File: src/rtl/mcu_spi_pkg.sv
// rtl/mcu_spi_pkg.sv - shared constants, packet length, FSM type and CRC-8 step (MCU_SPI_CRC_EN)
package mcu_spi_pkg;
    localparam logic [7:0] HEADER_DEFAULT   = 8'hAA;
    localparam int         BYTES_PER_SENSOR = 15;
    localparam int         QUAT_W           = 64;
    localparam int         GYRO_W           = 48;

    localparam int FLAG_QUAT_VALID = 0;
    localparam int FLAG_GYRO_VALID = 1;
    localparam int FLAG_OVERRUN    = 2;

`ifdef MCU_SPI_CRC_EN
    localparam int CRC_BYTES = 1;

    // CRC-8, poly 0x07, one data byte per call, MSB first
    function automatic logic [7:0] crc8_step(input logic [7:0] crc, input logic [7:0] data);
        logic [7:0] c;
        c = crc ^ data;
        for (int i = 0; i < 8; i++)
            c = c[7] ? ((c << 1) ^ 8'h07) : (c << 1);
        return c;
    endfunction
`else
    localparam int CRC_BYTES = 0;
`endif

    typedef enum logic {IDLE, READY} fsm_t;

    function automatic int packet_len(input int num_sensors);
        return 2 + BYTES_PER_SENSOR * num_sensors + CRC_BYTES;
    endfunction
endpackage

File: src/rtl/mcu_spi_packet_tx_sync.sv
// rtl/mcu_spi_packet_tx_sync.sv - spi_pin_sync: multi-flop synchroniser with rise/fall detect
module spi_pin_sync #(
    parameter int STAGES = 2
) (
    input  logic clk,
    input  logic rst_n,
    input  logic pin,
    output logic level,
    output logic rise,
    output logic fall
);
    logic [STAGES-1:0] chain;
    logic              prev;

    always_ff @(posedge clk or negedge rst_n) begin
        if (!rst_n) begin
            chain <= '0;
            prev  <= 1'b0;
        end else begin
            chain <= {chain[STAGES-2:0], pin};
            prev  <= chain[STAGES-1];
        end
    end

    assign level = chain[STAGES-1];
    assign rise  = level & ~prev;
    assign fall  = ~level & prev;
endmodule

File: src/rtl/mcu_spi_packet_tx.sv
// rtl/mcu_spi_packet_tx.sv - SPI mode-0 slave packet transmitter of snapshotted sensor data
// Optional CRC-8 trailer byte when MCU_SPI_CRC_EN is defined.
module mcu_spi_packet_tx
    import mcu_spi_pkg::*;
#(
    parameter int         NUM_SENSORS = 2,
    parameter logic [7:0] HEADER      = HEADER_DEFAULT,
    parameter int         SYNC_STAGES = 2
) (
    input  logic                          clk,
    input  logic                          rst_n,
    input  logic                          sck,
    input  logic                          sdi,
    output logic                          sdo,
    input  logic                          load,
    output logic                          done,
    input  logic [NUM_SENSORS-1:0]        quat_valid,
    input  logic [NUM_SENSORS-1:0]        gyro_valid,
    input  logic [QUAT_W*NUM_SENSORS-1:0] quat_data,
    input  logic [GYRO_W*NUM_SENSORS-1:0] gyro_data,
    output logic [7:0]                    rx_byte
);
    localparam int                LEN      = packet_len(NUM_SENSORS);
    localparam int                BITS     = 8 * LEN;
    localparam int                IDX_W    = $clog2(BITS + 1);
    localparam logic [IDX_W-1:0]  LAST_IDX = IDX_W'(BITS);
    localparam int                CH_BITS  = 8 * BYTES_PER_SENSOR;

    fsm_t              state;
    logic [BITS-1:0]   pkt;
    logic [BITS-1:0]   pkt_next;
    logic [IDX_W-1:0]  bit_idx;
    logic [7:0]        seq;
    logic              overrun;
    logic              pending;
    logic              has_valid_q;
    logic              new_data;
    logic [7:0]        rx_shift;
    logic [2:0]        rx_cnt;
    logic [7:0]        flags;
    logic              sck_rise, sck_fall, sdi_s, load_rise;
    logic              unused_sck_lvl, unused_sdi_rise, unused_sdi_fall;
    logic              unused_load_lvl, unused_load_fall;

    spi_pin_sync #(.STAGES(SYNC_STAGES)) u_sync_sck (
        .clk(clk), .rst_n(rst_n), .pin(sck),
        .level(unused_sck_lvl), .rise(sck_rise), .fall(sck_fall)
    );
    spi_pin_sync #(.STAGES(SYNC_STAGES)) u_sync_sdi (
        .clk(clk), .rst_n(rst_n), .pin(sdi),
        .level(sdi_s), .rise(unused_sdi_rise), .fall(unused_sdi_fall)
    );
    spi_pin_sync #(.STAGES(SYNC_STAGES)) u_sync_load (
        .clk(clk), .rst_n(rst_n), .pin(load),
        .level(unused_load_lvl), .rise(load_rise), .fall(unused_load_fall)
    );

    assign new_data = (|quat_valid | |gyro_valid) & ~has_valid_q;

`ifdef MCU_SPI_CRC_EN
    logic [7:0] crc;
`endif

    // Packet image laid out MSB-first so byte 0 leaves the shifter first
    always_comb begin
        pkt_next = '0;
        flags    = '0;
        pkt_next[BITS-1 -: 16] = {HEADER, seq};
        for (int k = 0; k < NUM_SENSORS; k++) begin
            flags                  = '0;
            flags[FLAG_QUAT_VALID] = quat_valid[k];
            flags[FLAG_GYRO_VALID] = gyro_valid[k];
            flags[FLAG_OVERRUN]    = overrun;
            pkt_next[BITS-17-CH_BITS*k -: CH_BITS] =
                {quat_data[QUAT_W*k +: QUAT_W], gyro_data[GYRO_W*k +: GYRO_W], flags};
        end
`ifdef MCU_SPI_CRC_EN
        crc = 8'h00;
        for (int b = 0; b < LEN - 1; b++)
            crc = crc8_step(crc, pkt_next[BITS-1-8*b -: 8]);
        pkt_next[7:0] = crc;
`endif
    end

    always_ff @(posedge clk or negedge rst_n) begin
        if (!rst_n) begin
            state       <= IDLE;
            pkt         <= '0;
            bit_idx     <= '0;
            seq         <= 8'h00;
            overrun     <= 1'b0;
            pending     <= 1'b0;
            has_valid_q <= 1'b0;
            rx_shift    <= 8'h00;
            rx_cnt      <= 3'd0;
            rx_byte     <= 8'h00;
        end else begin
            has_valid_q <= |quat_valid | |gyro_valid;
            case (state)
                IDLE: begin
                    if (new_data || pending) begin
                        pkt     <= pkt_next;
                        seq     <= seq + 8'd1;
                        overrun <= 1'b0;
                        pending <= 1'b0;
                        bit_idx <= '0;
                        rx_cnt  <= 3'd0;
                        state   <= READY;
                    end
                end
                READY: begin
                    if (load_rise) begin
                        // an event landing on the ack is carried into the next packet
                        pending <= new_data;
                        bit_idx <= '0;
                        state   <= IDLE;
                    end else begin
                        if (new_data)
                            overrun <= 1'b1;
                        if (sck_fall && bit_idx != LAST_IDX) begin
                            bit_idx <= bit_idx + 1'b1;
                            pkt     <= {pkt[BITS-2:0], 1'b0};
                        end
                        if (sck_rise) begin
                            rx_shift <= {rx_shift[6:0], sdi_s};
                            rx_cnt   <= rx_cnt + 3'd1;
                            if (rx_cnt == 3'd7)
                                rx_byte <= {rx_shift[6:0], sdi_s};
                        end
                    end
                end
                default: state <= IDLE;
            endcase
        end
    end

    assign done = (state == READY);
    assign sdo  = (state == READY) ? pkt[BITS-1] : 1'b0;
endmodule
File: config.mk
export PLATFORM = asap7
export DESIGN_NAME = mcu_spi_packet_tx
export DESIGN_NICKNAME = d
export VERILOG_FILES = /design/src/rtl/mcu_spi_pkg.sv /design/src/rtl/mcu_spi_packet_tx_sync.sv /design/src/rtl/mcu_spi_packet_tx.sv
export SDC_FILE = /design/constraint.sdc
export NUM_CORES = 1
export LEC_CHECK = 0
export BUFFER_PORTS_ARGS = -buffer_cell BUFx2_ASAP7_75t_R
export CORE_UTILIZATION = 63
export CORNER = WC
export CTS_CLUSTER_DIAMETER = 20
export DETAILED_ROUTE_END_ITERATION = 8
export PLACE_DENSITY = 0.95
export SKIP_CTS_REPAIR_TIMING = 1
export SYNTH_ARGS = -nofsm -noshare
export SYNTH_HDL_FRONTEND = slang
export SYNTH_SLANG_ARGS = --single-unit
File: constraint.sdc
# times in ps, capacitances in fF
create_clock -name clk -period 663 [get_ports clk]
set_clock_uncertainty 5 [all_clocks]
set_input_delay 132.6 -clock clk [delete_from_list [all_inputs] [get_ports clk]]
set_output_delay 132.6 -clock clk [all_outputs]
set_load 2 [all_outputs]
File: asap7_excerpts/config.mk
# Excerpt of asap7/config.mk
# The design's config.mk overrides what is set with ?=.
export DONT_USE_CELLS          = *x1p*_ASAP7* *xp*_ASAP7*
export DONT_USE_CELLS          += SDF* ICG*
export MIN_ROUTING_LAYER       ?= M2
export MIN_CLK_ROUTING_LAYER   ?= M4
export MAX_ROUTING_LAYER       ?= M7
File: asap7_excerpts/tech.lef
# Excerpt of asap7/lef/asap7_tech_1x_201209.lef
LAYER M2
  TYPE ROUTING ;
  DIRECTION HORIZONTAL ;
  WIDTH 0.018 ;
  PITCH 0.045 0.036 ;
END M2
LAYER M3
  TYPE ROUTING ;
  DIRECTION VERTICAL ;
  PITCH 0.036 ;
  WIDTH 0.018 ;
END M3
LAYER M4
  TYPE ROUTING ;
  DIRECTION HORIZONTAL ;
  PITCH 0.048 ;
  WIDTH 0.024 ;
END M4
LAYER M5
  TYPE ROUTING ;
  DIRECTION VERTICAL ;
  PITCH 0.048 ;
  WIDTH 0.024 ;
END M5
LAYER M6
  TYPE ROUTING ;
  DIRECTION HORIZONTAL ;
  PITCH 0.064 ;
  WIDTH 0.032 ;
END M6
LAYER M7
  TYPE ROUTING ;
  DIRECTION VERTICAL ;
  PITCH 0.064 ;
  WIDTH 0.032 ;
  TYPE ROUTING ;
  DIRECTION VERTICAL ;
END M7
# Excerpt of asap7/lef/asap7sc7p5t_28_R_1x_220121a.lef
SITE asap7sc7p5t
  CLASS CORE ;
  SIZE 0.054 BY 0.270 ;
END asap7sc7p5t
File: asap7_excerpts/setRC.tcl
# Excerpt of asap7/setRC.tcl
# Resistance in kohm and capacitance in fF, per um of wire. Final timing uses extracted values instead.
set_layer_rc -layer M2 -resistance 4.62311E-02 -capacitance 1.84542E-01
set_layer_rc -layer M3 -resistance 3.63251E-02 -capacitance 1.53955E-01
set_layer_rc -layer M4 -resistance 2.03083E-02 -capacitance 1.89434E-01
set_layer_rc -layer M5 -resistance 1.93005E-02 -capacitance 1.71593E-01
set_layer_rc -layer M6 -resistance 1.18619E-02 -capacitance 1.76146E-01
set_layer_rc -layer M7 -resistance 1.25311E-02 -capacitance 1.47030E-01
set_wire_rc -signal -resistance 3.23151E-02 -capacitance 1.73323E-01
set_wire_rc -clock -resistance 5.13971E-02 -capacitance 1.44549E-01
File: asap7_excerpts/cells.lib
/* An excerpt, not the whole library; the values are those that the flow read. Cells: for some kinds
   of gate, the type with the most instances after synthesis (run 1). It also covers part of the
   worst setup path after synthesis (run 1). Some of that path's arcs have their delay table, in
   full. Further tables are examples, with their first few index points only. Units and nominal
   conditions, the same in each file, are given once. Other cells, attributes and tables are
   omitted. */
/* asap7/lib/NLDM/asap7sc7p5t_AO_RVT_SS_nldm_211120.lib.gz */
library (asap7sc7p5t_AO_RVT_SS_nldm_211120) {
  delay_model : table_lookup;
  capacitive_load_unit (1,ff);
  leakage_power_unit : "1pW";
  time_unit : "1ps";
  voltage_unit : "1V";
  nom_temperature : 100;
  nom_voltage : 0.63;
  operating_conditions (PVT_0P63V_100C) {
    process : 1;
    temperature : 100;
    voltage : 0.63;
  }
  cell (AO221x1_ASAP7_75t_R) {
    area : 0.1458;
    leakage_power () {
      value : 1552.65;
    }
    pin (Y) {
      direction : output;
      function : "(A1 * A2) + (B1 * B2) + (C)";
    }
    pin (A1) {
      direction : input;
      capacitance : 0.437155;
    }
    pin (A2) {
      direction : input;
      capacitance : 0.404668;
    }
    pin (B1) {
      direction : input;
      capacitance : 0.483656;
    }
    pin (B2) {
      direction : input;
      capacitance : 0.451061;
    }
    pin (C) {
      direction : input;
      capacitance : 0.447895;
    }
  }
}
/* asap7/lib/NLDM/asap7sc7p5t_INVBUF_RVT_SS_nldm_220122.lib.gz */
library (asap7sc7p5t_INVBUF_RVT_SS_nldm_211120) {
  lu_table_template (delay_template_7x7_x1) {
    variable_1 : input_net_transition;
    variable_2 : total_output_net_capacitance;
  }
  cell (BUFx3_ASAP7_75t_R) {
    area : 0.08748;
    pin (Y) {
      direction : output;
      function : "A";
      timing () {
        related_pin : "A";
        timing_sense : positive_unate;
        timing_type : combinational;
        cell_rise (delay_template_7x7_x1) {
          index_1 ("5, 10, 20, 40, 80, 160, 320");
          index_2 ("1.44, 2.88, 5.76, 11.52, 23.04, 46.08, 92.16");
          values ( \
            "21.6123, 25.3873, 32.0785, 44.7256, 69.5331, 118.873, 217.384", \
            "23.3848, 27.1437, 33.8478, 46.5008, 71.3093, 120.657, 219.173", \
            "27.1431, 30.8771, 37.5719, 50.2205, 75.0318, 124.384, 222.905", \
            "33.8486, 37.6256, 44.2903, 56.9299, 81.7746, 131.14, 229.669", \
            "43.5504, 47.4832, 54.324, 67.0602, 91.8163, 141.166, 239.709", \
            "57.0291, 61.3566, 68.4197, 81.1013, 105.991, 155.123, 253.688", \
            "75.1665, 80.082, 87.7301, 100.672, 125.284, 174.562, 273.628" \
          );
        }
      }
    }
    pin (A) {
      direction : input;
      capacitance : 0.587707;
    }
  }
  cell (INVx1_ASAP7_75t_R) {
    area : 0.04374;
    leakage_power () {
      value : 707.158;
    }
    pin (Y) {
      direction : output;
      function : "!A";
    }
    pin (A) {
      direction : input;
      capacitance : 0.578766;
    }
  }
}
/* asap7/lib/NLDM/asap7sc7p5t_OA_RVT_SS_nldm_211120.lib.gz */
library (asap7sc7p5t_OA_RVT_SS_nldm_211120) {
  cell (OA21x2_ASAP7_75t_R) {
    area : 0.10206;
    leakage_power () {
      value : 2495.68;
    }
    pin (Y) {
      direction : output;
      function : "(A1 * B) + (A2 * B)";
    }
    pin (A1) {
      direction : input;
      capacitance : 0.513005;
    }
    pin (A2) {
      direction : input;
      capacitance : 0.542924;
    }
    pin (B) {
      direction : input;
      capacitance : 0.531608;
    }
  }
}
/* asap7/lib/NLDM/asap7sc7p5t_SEQ_RVT_SS_nldm_220123.lib */
library (asap7sc7p5t_SEQ_RVT_SS_nldm_220123) {
  power_lut_template (passive_power_template_7x1) {
    variable_1 : input_transition_time;
  }
  cell (DFFASRHQNx1_ASAP7_75t_R) {
    area : 0.37908;
    leakage_power () {
      value : 4004.39;
    }
    pin (QN) {
      direction : output;
      function : "IQN";
    }
    pin (CLK) {
      direction : input;
      capacitance : 0.433982;
      internal_power () {
        when : "(!D * !RESETN * !SETN * !QN)";
        rise_power (passive_power_template_7x1) {
          index_1 ("5, 10");
          values ( \
            "0.212268, 0.210696" \
          );
        }
      }
    }
    pin (D) {
      direction : input;
      capacitance : 0.527811;
    }
    pin (RESETN) {
      direction : input;
      capacitance : 0.704025;
    }
    pin (SETN) {
      direction : input;
      capacitance : 1.02641;
    }
    ff (IQN,IQNN) {
      clear : "!SETN";
      clocked_on : "CLK";
      next_state : "!D";
      preset : "!RESETN";
    }
  }
}
/* asap7/lib/NLDM/asap7sc7p5t_SIMPLE_RVT_SS_nldm_211120.lib.gz */
library (asap7sc7p5t_SIMPLE_RVT_SS_nldm_211120) {
  lu_table_template (delay_template_7x7_x1) {
    variable_1 : input_net_transition;
    variable_2 : total_output_net_capacitance;
  }
  cell (OR4x1_ASAP7_75t_R) {
    area : 0.10206;
    pin (Y) {
      direction : output;
      function : "(A) + (B) + (C) + (D)";
      timing () {
        related_pin : "D";
        timing_sense : positive_unate;
        timing_type : combinational;
        cell_fall (delay_template_7x7_x1) {
          index_1 ("5, 10, 20, 40, 80, 160, 320");
          index_2 ("0.72, 1.44, 2.88, 5.76, 11.52, 23.04, 46.08");
          values ( \
            "56.8821, 63.1783, 73.3117, 90.016, 119.582, 175.923, 287.422", \
            "57.9101, 64.2198, 74.318, 91.0416, 120.609, 176.954, 288.462", \
            "59.705, 66.0229, 76.118, 92.8381, 122.403, 178.752, 290.258", \
            "62.8918, 69.2171, 79.3043, 96.0238, 125.631, 181.93, 293.455", \
            "68.3739, 74.7798, 84.9038, 101.72, 131.353, 187.615, 299.114", \
            "75.2236, 81.9544, 92.5313, 109.861, 140.027, 196.596, 308.073", \
            "85.4376, 92.6479, 103.887, 121.816, 152.666, 209.758, 321.758" \
          );
        }
      }
    }
    pin (A) {
      direction : input;
      capacitance : 0.553988;
    }
    pin (B) {
      direction : input;
      capacitance : 0.50988;
    }
    pin (C) {
      direction : input;
      capacitance : 0.505853;
    }
    pin (D) {
      direction : input;
      capacitance : 0.524946;
    }
  }
}
# == Cells and area after synthesis (run 1), for the excerpt's cell types ==
# synth_cell_usage
cell_type,count,area_um2
DFFASRHQNx1,303,114.861
INVx1,258,11.285
AO221x1,238,34.700
OA21x2,235,23.984
BUFx3,46,4.024
OR4x1,6,0.612
other types (23),472,42.967
total,1558,232.434

# == Worst setup path after synthesis (run 1), arc by arc ==
# Ideal clock, no wire load.
# synth_launch
kind,input to register
input_arrival_ps,132.6
# synth_arcs
cell_type,arc,edge_in_out,input_transition_ps,output_load_fF,cell_delay_ps,t_out_ps
OR4x1,D to Y,fall to fall,0.0,0.59,54.7,187.3
BUFx3,A to Y,fall to fall,21.0,2.95,34.0,221.3
AO21x1,A2 to Y,fall to fall,17.6,3.27,46.4,267.7
NAND2x2,B to Y,fall to rise,40.1,4.57,35.4,303.1
BUFx3,A to Y,rise to rise,47.4,5.88,46.4,349.5
BUFx3,A to Y,rise to rise,34.5,4.84,40.3,389.8
AO221x1,B1 to Y,rise to rise,29.5,0.53,39.7,429.5
OA21x2,B to Y,rise to rise,19.0,0.53,31.3,460.8
# synth_path_end
t_arrival_ps,460.8
required_ps,623.9
path_slack_ps,163.1

==> results of run 1 <==
## layer usage
metal | up-vias | track usage, %
M7 | - | 0
M1 | 6045 | -
M5 | 0 | 3.88
M3 | 1819 | 25.0
M2 | 8801 | 30.1
M4 | 221 | 3.15
M6 | 0 | 0
## cell type report
type,count,share of cell area [%]
Tap cell,140,1.51
Sequential cell,303,42.5
Timing Repair Buffer,288,8.25
Clock inverter,1,0.0270
Clock buffer,62,3.63
Inverter,258,4.17
Tie cell,303,4.90
Multi-Input combinational cell,849,35.0
## final timing paths
check / start / to / depth (start not counted)
max reg2reg: done / pkt[72] / 4
max: done / done / 3
max in group asynchronous: rst_n / pkt[224] / 3
min in group clk: quat_valid[1] / pkt[0] / 2
min reg2reg: u_sync_load.chain[0] / u_sync_load.chain[1] / 1
min: rst_n / rx_byte[2] / 2
## kinds of logic (layout without fill, tap and decap cells)
kind of cell,after synthesis,count (layout),synth area share [%]
AO/OA/AOI/OAI,544,544,28.9
XOR/XNOR,7,7,0.483
buffers and inverters,405,609,9.83
flip-flops,303,303,49.4
other,1,303,0.0188
AND/OR/NAND/NOR,298,298,11.4
## power by group through the flow
stage          combinational (mW)  sequential, mW  clock (mW)
2_1_floorplan               0.787           0.859           0
3_3_place_gp                0.832           0.877           0
3_5_place_dp                0.853           0.880           0
4_1_cts                     0.858           0.876       0.369
5_1_grt                     0.908           0.889       0.384
6_report                    0.867           0.878       0.367
## cell usage after synthesis, drive strengths merged
cell type  count  area (um^2)
AO221        238         34.7
AO32           2        0.233
OR3            7        0.612
TIEHI          1       0.0437
AO21          13         1.14
AND4           2        0.204
OAI21         23         2.68
INV          258         11.3
OR5            2        0.233
BUF          147         11.6
NAND2         18         1.69
AOI22          4        0.583
OR2            1       0.0875
AND5           1        0.117
NOR2         225         19.7
DFFASRHQN    303          115
AND2          21         1.90
AOI21         10         1.17
AND3          15         1.31
OA211          5        0.583
OR4            6        0.612
OAI22         14         2.04
OA21         235         24.0
XNOR2          1        0.160
XOR2           6        0.962
## worst reg2reg max path: stages (launching register included)
cell and delay (ps):
DFFASRHQNx1 110, BUFx5 116, BUFx6f 175, AO221x1 133, OA21x2 37
## cells in the final DEF, fill, tap and decap left out, types with 2 or more instances in the layout
master,count
BUFx2,271
BUFx8,45
NOR2x1,225
TIEHIx1,303
DFFASRHQNx1,303
OAI22x1,14
AND2x2,20
NAND2x2,2
XOR2x2,6
AO21x1,13
OA21x2,235
AOI22x1,4
BUFx4,5
AO221x1,238
BUFx10,5
INVx1,258
BUFx5,5
BUFx6f,12
AOI21x1,10
OR5x1,2
OR3x1,7
NAND2x1,16
AND4x1,2
OR4x1,6
OA211x2,5
AND3x1,15
BUFx3,7
OAI21x1,23
AO32x1,2
## state kept, by name, indices dropped and copies added, names as in the netlist
register and cells:
u_sync_sck.prev 1, u_sync_load.prev 1, overrun 1, pkt 256, rx_byte 8, u_sync_sdi.chain 2
bit_idx 9, has_valid_q 1, rx_shift 7, seq 8, done 1, u_sync_load.chain 2
rx_cnt 3, u_sync_sck.chain 2, pending 1
==> impl_metrics.env, run 1 <==
export IMPL_vias=16886
export IMPL_die_area_um2=450
export IMPL_first_pass_iters=5
export IMPL_placement_rows=70
export IMPL_netlist_instances=1558
export IMPL_cts_buffer_depth=3
export IMPL_relSlewSlack_pct=14.2
export IMPL_ys_types=29
export IMPL_grt_pass1_vias=15198
export IMPL_grt_pass1_wl_um=7600
export IMPL_p_total_mw=2.11
export IMPL_timing_final_ws_setup_ps=33.4
export IMPL_cts_sinks=303
export IMPL_run_status="finished, final reports clean"
export IMPL_grt_overflow=0
export IMPL_r2r_slack_ps=51
export IMPL_die_w_um=21.2
export IMPL_grt_setup_unrepaired="no"
export IMPL_yosysWarnings=1
export IMPL_critPathCaptureType="output port"
export IMPL_gp_congestion=0.578
export IMPL_topRoutingLayerUsed="M5"
export IMPL_hold_path_class="input pin to async pin"
export IMPL_grt_max_degree=107
export IMPL_worst_pin_slew_ps=275
export IMPL_clk_pin_slew_ps=23
export IMPL_max_stage_delay_ps=116
export IMPL_m3_length_um=2390
export IMPL_ys_ff_latch=303
export IMPL_grtUsageTotal_pct=12.6
export IMPL_cts_root_buf="BUFx4"
export IMPL_p_sw_uw=727
export IMPL_finalSetupTns_ps=0
export IMPL_fin_crit_ps=630
export IMPL_start_util_pct=64.2
export IMPL_fin_area_um2=270
export IMPL_clkPwrFrac_pct=17.4
export IMPL_seq_area_frac_synth_pct=49.4
export IMPL_fin_crit_sh_pct=95.0
export IMPL_drcViolationCount=0
export IMPL_utilization_pct=74.6
export IMPL_drv_cap=0
export IMPL_cpMaxStageDelayCell="DFFASRHQNx1"
export IMPL_stdcell_count=2204
export IMPL_core_area_um2=362
export IMPL_switching_share_pct=34.4
export IMPL_synth_area_um2=232
export IMPL_cts_tree="done"
export IMPL_p_int_mw=1.38
export IMPL_drt_iter0_drc=1048
export IMPL_wl_per_cell_um=2.17
export IMPL_numCtsBuffers=37
export IMPL_seqPwrFrac_pct=41.6
export IMPL_critPathLaunchType="register"
export IMPL_hold_worst_slack_ps=25.4
export IMPL_wl_um=4790
export IMPL_multi_input_area_um2=94.7
export IMPL_ios=243
export IMPL_crit_arrival_ps=492
export IMPL_power_leakage_nw=2460
export IMPL_antennaDiodeCount=0
export IMPL_combPwrFrac_pct=41.1
export IMPL_setup_violations=0
export IMPL_area_growth_pct=16.3
export IMPL_seqCellArea_um2=115
export IMPL_avgSynthCellArea_um2=0.149
export IMPL_clk_latency_ps=145
export IMPL_drv_slew=0
export IMPL_wl_m4_um=766
export IMPL_worstPathBufferInverterCount=3
export IMPL_ant_nets=0
export IMPL_hpwl_um=3140
export IMPL_vdd_drop_max_uv=2970
export IMPL_wl_m2_um=1420
export IMPL_layout_drive_gt1_share_pct=30.1
export IMPL_htreeDepth=2
export IMPL_placed_area_um2=260
export IMPL_placed_cells=2134
export IMPL_crit_type="register to output port"
export IMPL_finalNetCount=2273
export IMPL_via_per_inst=7.66
export IMPL_worstPathMaxFanout=55
export IMPL_die_height_um=21.2
export IMPL_dp_slack_ps=69.6
export IMPL_p_per_area_nw_per_um2=7810
export IMPL_crit_family="buffers and inverters"
export IMPL_crit_required_ps=525
export IMPL_path_cells="BUFx6f > INVx1 > BUFx2"
export IMPL_fillers=1629
export IMPL_hold_viol=0
export IMPL_max_freq_mhz=1590
export IMPL_io_buffers=242
No activity file was read; power rests on OpenSTA's default activity.
==> inputs of run 2 (changes only) <==
--- a/config.mk
+++ b/config.mk
@@ -5,6 +5,7 @@
 export SDC_FILE = /design/constraint.sdc
 export NUM_CORES = 1
 export LEC_CHECK = 0
+export ABC_AREA = 1
 export BUFFER_PORTS_ARGS = -buffer_cell BUFx2_ASAP7_75t_R
 export CORE_UTILIZATION = 63
 export CORNER = WC
==> run 2 against run 1 <==
Net effect:
- synthesized cell count is 1.3% higher
- combinational power is 63% lower
- routed wire length is 12% lower
- non-clock buffer count is 9 lower
- sequential share of layout area is 0.37 points lower
==> impl_metrics.env, run 2 <==
export IMPL_r2r_slack_ps=92
export IMPL_drv_slew=0
export IMPL_core_area_um2=362
export IMPL_crit_type="register to output port"
export IMPL_cts_sinks=303
export IMPL_max_freq_mhz=1730
export IMPL_utilization_pct=75.3
export IMPL_drt_iter0_drc=499
export IMPL_avgSynthCellArea_um2=0.148
export IMPL_synth_area_leaders="DFFASRHQNx1, OAI21x1, NOR2x1"
export IMPL_dp_slack_ps=111
export IMPL_fin_crit_ps=579
export IMPL_grt_pass1_vias=14813
export IMPL_drv_cap=0
export IMPL_vias=15643
export IMPL_yosysWarnings=1
export IMPL_grt_setup_unrepaired="no"
export IMPL_max_stage_delay_ps=134
export IMPL_hold_viol=0
export IMPL_io_buffers=242
export IMPL_timing_final_ws_setup_ps=83.6
export IMPL_switching_share_pct=32.5
export IMPL_clk_latency_ps=139
export IMPL_seq_area_frac_synth_pct=49.2
export IMPL_stdcell_count=2247
export IMPL_placement_rows=70
export IMPL_cpMaxStageDelayCell="DFFASRHQNx1"
export IMPL_cts_buffer_depth=3
export IMPL_die_height_um=21.2
export IMPL_min_to="u_sync_load.chain[0]"
export IMPL_ys_types=23
export IMPL_run_status="finished, final reports clean"
export IMPL_path_cells="BUFx3 > NOR2x1 > BUFx2"
export IMPL_grt_max_degree=94
export IMPL_grt_pass1_wl_um=7040
export IMPL_grtUsageTotal_pct=11.4
export IMPL_via_per_inst=6.96
export IMPL_r2r_cells=6
export IMPL_p_total_mw=1.38
export IMPL_power_leakage_nw=2570
export IMPL_first_pass_iters=4
export IMPL_wl_um=4210
export IMPL_worst_hold_path_num_cells=2
export IMPL_clk_pin_slew_ps=22
export IMPL_netlist_instances=1578
export IMPL_p_sw_uw=450
export IMPL_wl_m2_um=1390
export IMPL_clkPwrFrac_pct=25.1
export IMPL_min_from="load"
export IMPL_largest_reg_flops=256
export IMPL_wl_m4_um=507
export IMPL_seqPwrFrac_pct=51.6
export IMPL_layout_common_cells="DFFASRHQNx1, TIEHIx1, BUFx2"
export IMPL_gp_congestion=0.571
export IMPL_vdd_drop_max_uv=1690
export IMPL_placed_cells=2180
export IMPL_drcViolationCount=0
export IMPL_critPathLaunchType="register"
export IMPL_hpwl_um=3030
export IMPL_p_int_uw=931
export IMPL_die_w_um=21.2
export IMPL_antennaDiodeCount=0
export IMPL_critPathCaptureType="output port"
export IMPL_crit_family="flip-flops"
export IMPL_reg2reg_to="pkt[95]"
export IMPL_crit_arrival_ps=442
export IMPL_setup_violations=0
export IMPL_numCtsBuffers=38
export IMPL_finalNetCount=2317
export IMPL_p_per_area_nw_per_um2=5080
export IMPL_synth_top_cells_by_count="DFFASRHQNx1, NOR2x1, NAND2x1"
export IMPL_worst_pin_slew_ps=262
export IMPL_placed_area_um2=263
export IMPL_hold_worst_slack_ps=14.0
export IMPL_synth_largest_area_cell="DFFASRHQNx1"
export IMPL_worstPathBufferInverterCount=2
export IMPL_die_area_um2=451
export IMPL_wl_per_cell_um=1.87
export IMPL_synth_area_um2=233
export IMPL_worstPathMaxFanout=24
export IMPL_relSlewSlack_pct=18.0
export IMPL_async_flop_share_pct=100
export IMPL_yosys_most_used_dff="DFFASRHQNx1"
export IMPL_combPwrFrac_pct=23.3
export IMPL_ant_nets=0
export IMPL_ios=243
export IMPL_cts_tree="done"
export IMPL_synth_top_area_share_pct=49.2
export IMPL_fin_area_um2=273
export IMPL_crit_required_ps=525
export IMPL_area_growth_pct=16.9
export IMPL_ys_ff_latch=303
export IMPL_finalSetupTns_ps=0
export IMPL_crit_cells=3
export IMPL_largest_register="pkt"
export IMPL_cts_root_buf="BUFx4"
export IMPL_hold_path_class="input pin to register"
export IMPL_synth_most_common_cell="DFFASRHQNx1"
export IMPL_m3_length_um=2130
export IMPL_fin_crit_sh_pct=87.4
export IMPL_layout_drive_gt1_share_pct=17.2
export IMPL_grt_overflow=0
export IMPL_htreeDepth=2
export IMPL_start_util_pct=64.4
export IMPL_reg_top3="pkt x256, bit_idx x9"
export IMPL_r2r_start="done"
-- run 2: cell count changes after synthesis, sizes merged, moves of 6 or more --
cell,previous run,this run
NAND2,18,262
AO21,13,253
AO221,238,0
OA21,235,3
OAI21,23,253
INV,258,51
NOR2,225,264
BUF,147,115
AND2,21,6
AND3,15,8
AOI21,10,17
OR4,6,0
-- run 2: cell families after synthesis --
logic type,after synthesis,share of synthesized area [%]
buffers and inverters,166,4.81
other,1,0.0188
XOR/XNOR,7,0.481
AO/OA/AOI/OAI,545,24.3
flip-flops,303,49.2
AND/OR/NAND/NOR,556,21.2
-- run 2: layout make-up --
type                    instances  area (um^2)
clock buffers                  62         9.29
clock inverters                 1       0.0729
fillers                      1641         89.6
inverters                      51         2.27
multi-input cells            1108          107
flip-flops and latches        303          115
well taps                     140         4.08
tie cells                     303         13.3
repair buffers                279         21.7
-- run 2: power groups by stage --
stage | sequential (mW) | combinational, mW | clock (mW)
detailed placement | 0.720 | 0.322 | 0
global route | 0.724 | 0.342 | 0.366
finish | 0.714 | 0.323 | 0.348
CTS | 0.714 | 0.322 | 0.350
floorplan | 0.703 | 0.277 | 0
global placement | 0.715 | 0.312 | 0
-- run 2: how the worst max path moves through the flow --
stage	from	to	slack, ps
after floorplan	gyro_valid[0]	pkt[122]	164
after global routing	done	sdo	59
final	done	sdo	84
after CTS	done	sdo	77
after detailed placement	bit_idx[0]	pkt[100]	111
after global placement	gyro_valid[0]	pkt[131]	123
-- run 2: metal layers --
layer / share of wire [%] / vias to the layer above / track usage [%]
M1: - / 5891 / -
M2: 33 / 8540 / 27.1
M3: 51 / 1018 / 23.0
M4: 12 / 192 / 2.89
M5: 4.5 / 2 / 3.29
M6: 0 / 0 / 0
M7: 0 / - / 0
==> inputs of run 3 (changes only) <==
--- a/config.mk
+++ b/config.mk
@@ -7,7 +7,9 @@
 export LEC_CHECK = 0
 export ABC_AREA = 1
 export BUFFER_PORTS_ARGS = -buffer_cell BUFx2_ASAP7_75t_R
-export CORE_UTILIZATION = 63
+export CELL_PAD_IN_SITES_DETAIL_PLACEMENT = 2
+export CELL_PAD_IN_SITES_GLOBAL_PLACEMENT = 2
+export CORE_UTILIZATION = 43
 export CORNER = WC
 export CTS_CLUSTER_DIAMETER = 20
 export DETAILED_ROUTE_END_ITERATION = 8
==> run 3 against run 2 <==
Net effect:
- setup slack lost 8.4 ps
- core utilization fell by 24 points
- register-to-register slack got worse by 17 ps
- design area down 0.33%
- fmax is 1.4% lower
- die area rose by 42%
- final cell count is 0.22% higher
- routed wire length up 23%
- first-iteration DRC count decreased by 19%
- via count rose by 0.47%
- combinational power rose by 2%
- critical endpoint is now pkt[225]
==> impl_metrics.env, run 3 (synthesized netlist as in run 2, its figures left out) <==
export IMPL_run_status="finished, final reports clean"
export IMPL_via_per_inst=6.98
export IMPL_power_leakage_nw=2550
export IMPL_grt_pass1_wl_um=8300
export IMPL_largest_reg_flops=256
export IMPL_crit_required_ps=745
export IMPL_gp_congestion=0.549
export IMPL_setup_violations=0
export IMPL_grt_setup_unrepaired="no"
export IMPL_fin_crit_ps=588
export IMPL_crit_type="register to register"
export IMPL_hold_path_class="input pin to register"
export IMPL_ant_nets=0
export IMPL_cts_buffer_depth=3
export IMPL_hpwl_um=3820
export IMPL_grt_pass1_vias=15862
export IMPL_cts_sinks=303
export IMPL_max_freq_mhz=1700
export IMPL_numCtsBuffers=19
export IMPL_utilization_pct=51.0
export IMPL_vias=15716
export IMPL_critPathCaptureType="register"
export IMPL_worst_pin_slew_ps=265
export IMPL_drv_cap=0
export IMPL_layout_drive_gt1_share_pct=16.2
export IMPL_stdcell_count=2252
export IMPL_die_height_um=25.3
export IMPL_core_area_um2=533
export IMPL_p_per_area_nw_per_um2=5040
export IMPL_clk_pin_slew_ps=24
export IMPL_cts_root_buf="BUFx8"
export IMPL_drt_iter0_drc=403
export IMPL_fillers=3468
export IMPL_crit_arrival_ps=670
export IMPL_finalNetCount=2303
export IMPL_layout_common_cells="DFFASRHQNx1, TIEHIx1, NOR2x1"
export IMPL_hold_viol=0
export IMPL_grt_max_degree=84
export IMPL_worst_hold_path_num_cells=2
export IMPL_seqCellArea_um2=115
export IMPL_largest_register="pkt"
export IMPL_relSlewSlack_pct=17.0
export IMPL_multi_input_area_um2=107
export IMPL_wl_um=5200
export IMPL_cts_tree="done"
export IMPL_first_pass_iters=4
export IMPL_finalSetupTns_ps=0
export IMPL_ios=243
export IMPL_placed_cells=2215
export IMPL_die_area_um2=640
export IMPL_critPathLaunchType="register"
export IMPL_drv_slew=0
export IMPL_vdd_drop_max_uv=1890
export IMPL_htreeDepth=1
export IMPL_wl_per_cell_um=2.31
export IMPL_clk_latency_ps=129
export IMPL_reg_top3="pkt x256, bit_idx x9"
export IMPL_start_util_pct=43.8
export IMPL_area_growth_pct=16.5
export IMPL_antennaDiodeCount=0
export IMPL_die_w_um=25.3
export IMPL_worstPathMaxFanout=36
export IMPL_placement_rows=85
export IMPL_grtUsageTotal_pct=9.75
export IMPL_io_buffers=242
export IMPL_drcViolationCount=0
export IMPL_grt_overflow=0
export IMPL_fin_crit_sh_pct=88.7
export IMPL_r2r_cells=9
==> run 3: cell types whose count changed in the layout (fill, tap and decap cells not counted), sizes merged <==
| cell | delta |
|---|---|
| BUF | -28 |
| INV | +3 |
==> run 3: final cells by class <==
| class | count | area share (%) |
|---|---|---|
| multi-input combinational | 1108 | 39.4 |
| tap | 170 | 1.82 |
| timing repair buffer | 284 | 8.05 |
| clock inverter | 4 | 0.156 |
| tie | 303 | 4.88 |
| sequential | 303 | 42.3 |
| inverter | 51 | 0.837 |
| clock buffer | 29 | 2.58 |
==> run 3: critical path, cell delays in order (launching register included) <==
cell         delay [ps]
DFFASRHQNx1         127
NAND2x1              47
NOR2x1               37
NAND2x1              27
OAI21x1              30
OAI21x1              53
BUFx6f               57
BUFx5                85
NAND2x1              38
OAI21x1              19
==> run 3: metal layers <==
metal,track usage [%],vias up,routed length (um)
M6,0,0,0
M1,-,5852,-
M2,21.6,9052,1900
M4,2.04,155,375
M5,2.36,0,182
M3,21.4,657,2740
M7,0,-,0
==> run 3: final timing paths <==
kind                                       from                    to  slack, ps
max                                  bit_idx[0]              pkt[225]         75
min                                         sck   u_sync_sck.chain[0]         23
max reg2reg                          bit_idx[0]              pkt[225]         75
min reg2reg                u_sync_load.chain[0]  u_sync_load.chain[1]         62
max in group asynchronous                 rst_n           rx_shift[4]        363
min in group asynchronous                 rst_n               pkt[45]         25
==> run 3: through the flow <==
stage	worst slack (ps)	area (um^2)	hold slack, ps	power (mW)
global route	45.3	272	13.3	1.42
detailed placement	89.7	264	64.9	1.05
CTS	75.0	272	-9.38	1.38
floorplan	164	246	62.2	0.980
global placement	111	264	62.4	1.03
finish	75.2	272	23.5	1.37
==> run 3: report_power, final <==
part	switching [mW]	internal, mW
Clock	0.152	0.174
Combinational	0.175	0.151
Sequential	0.137	0.577
Total	0.465	0.902
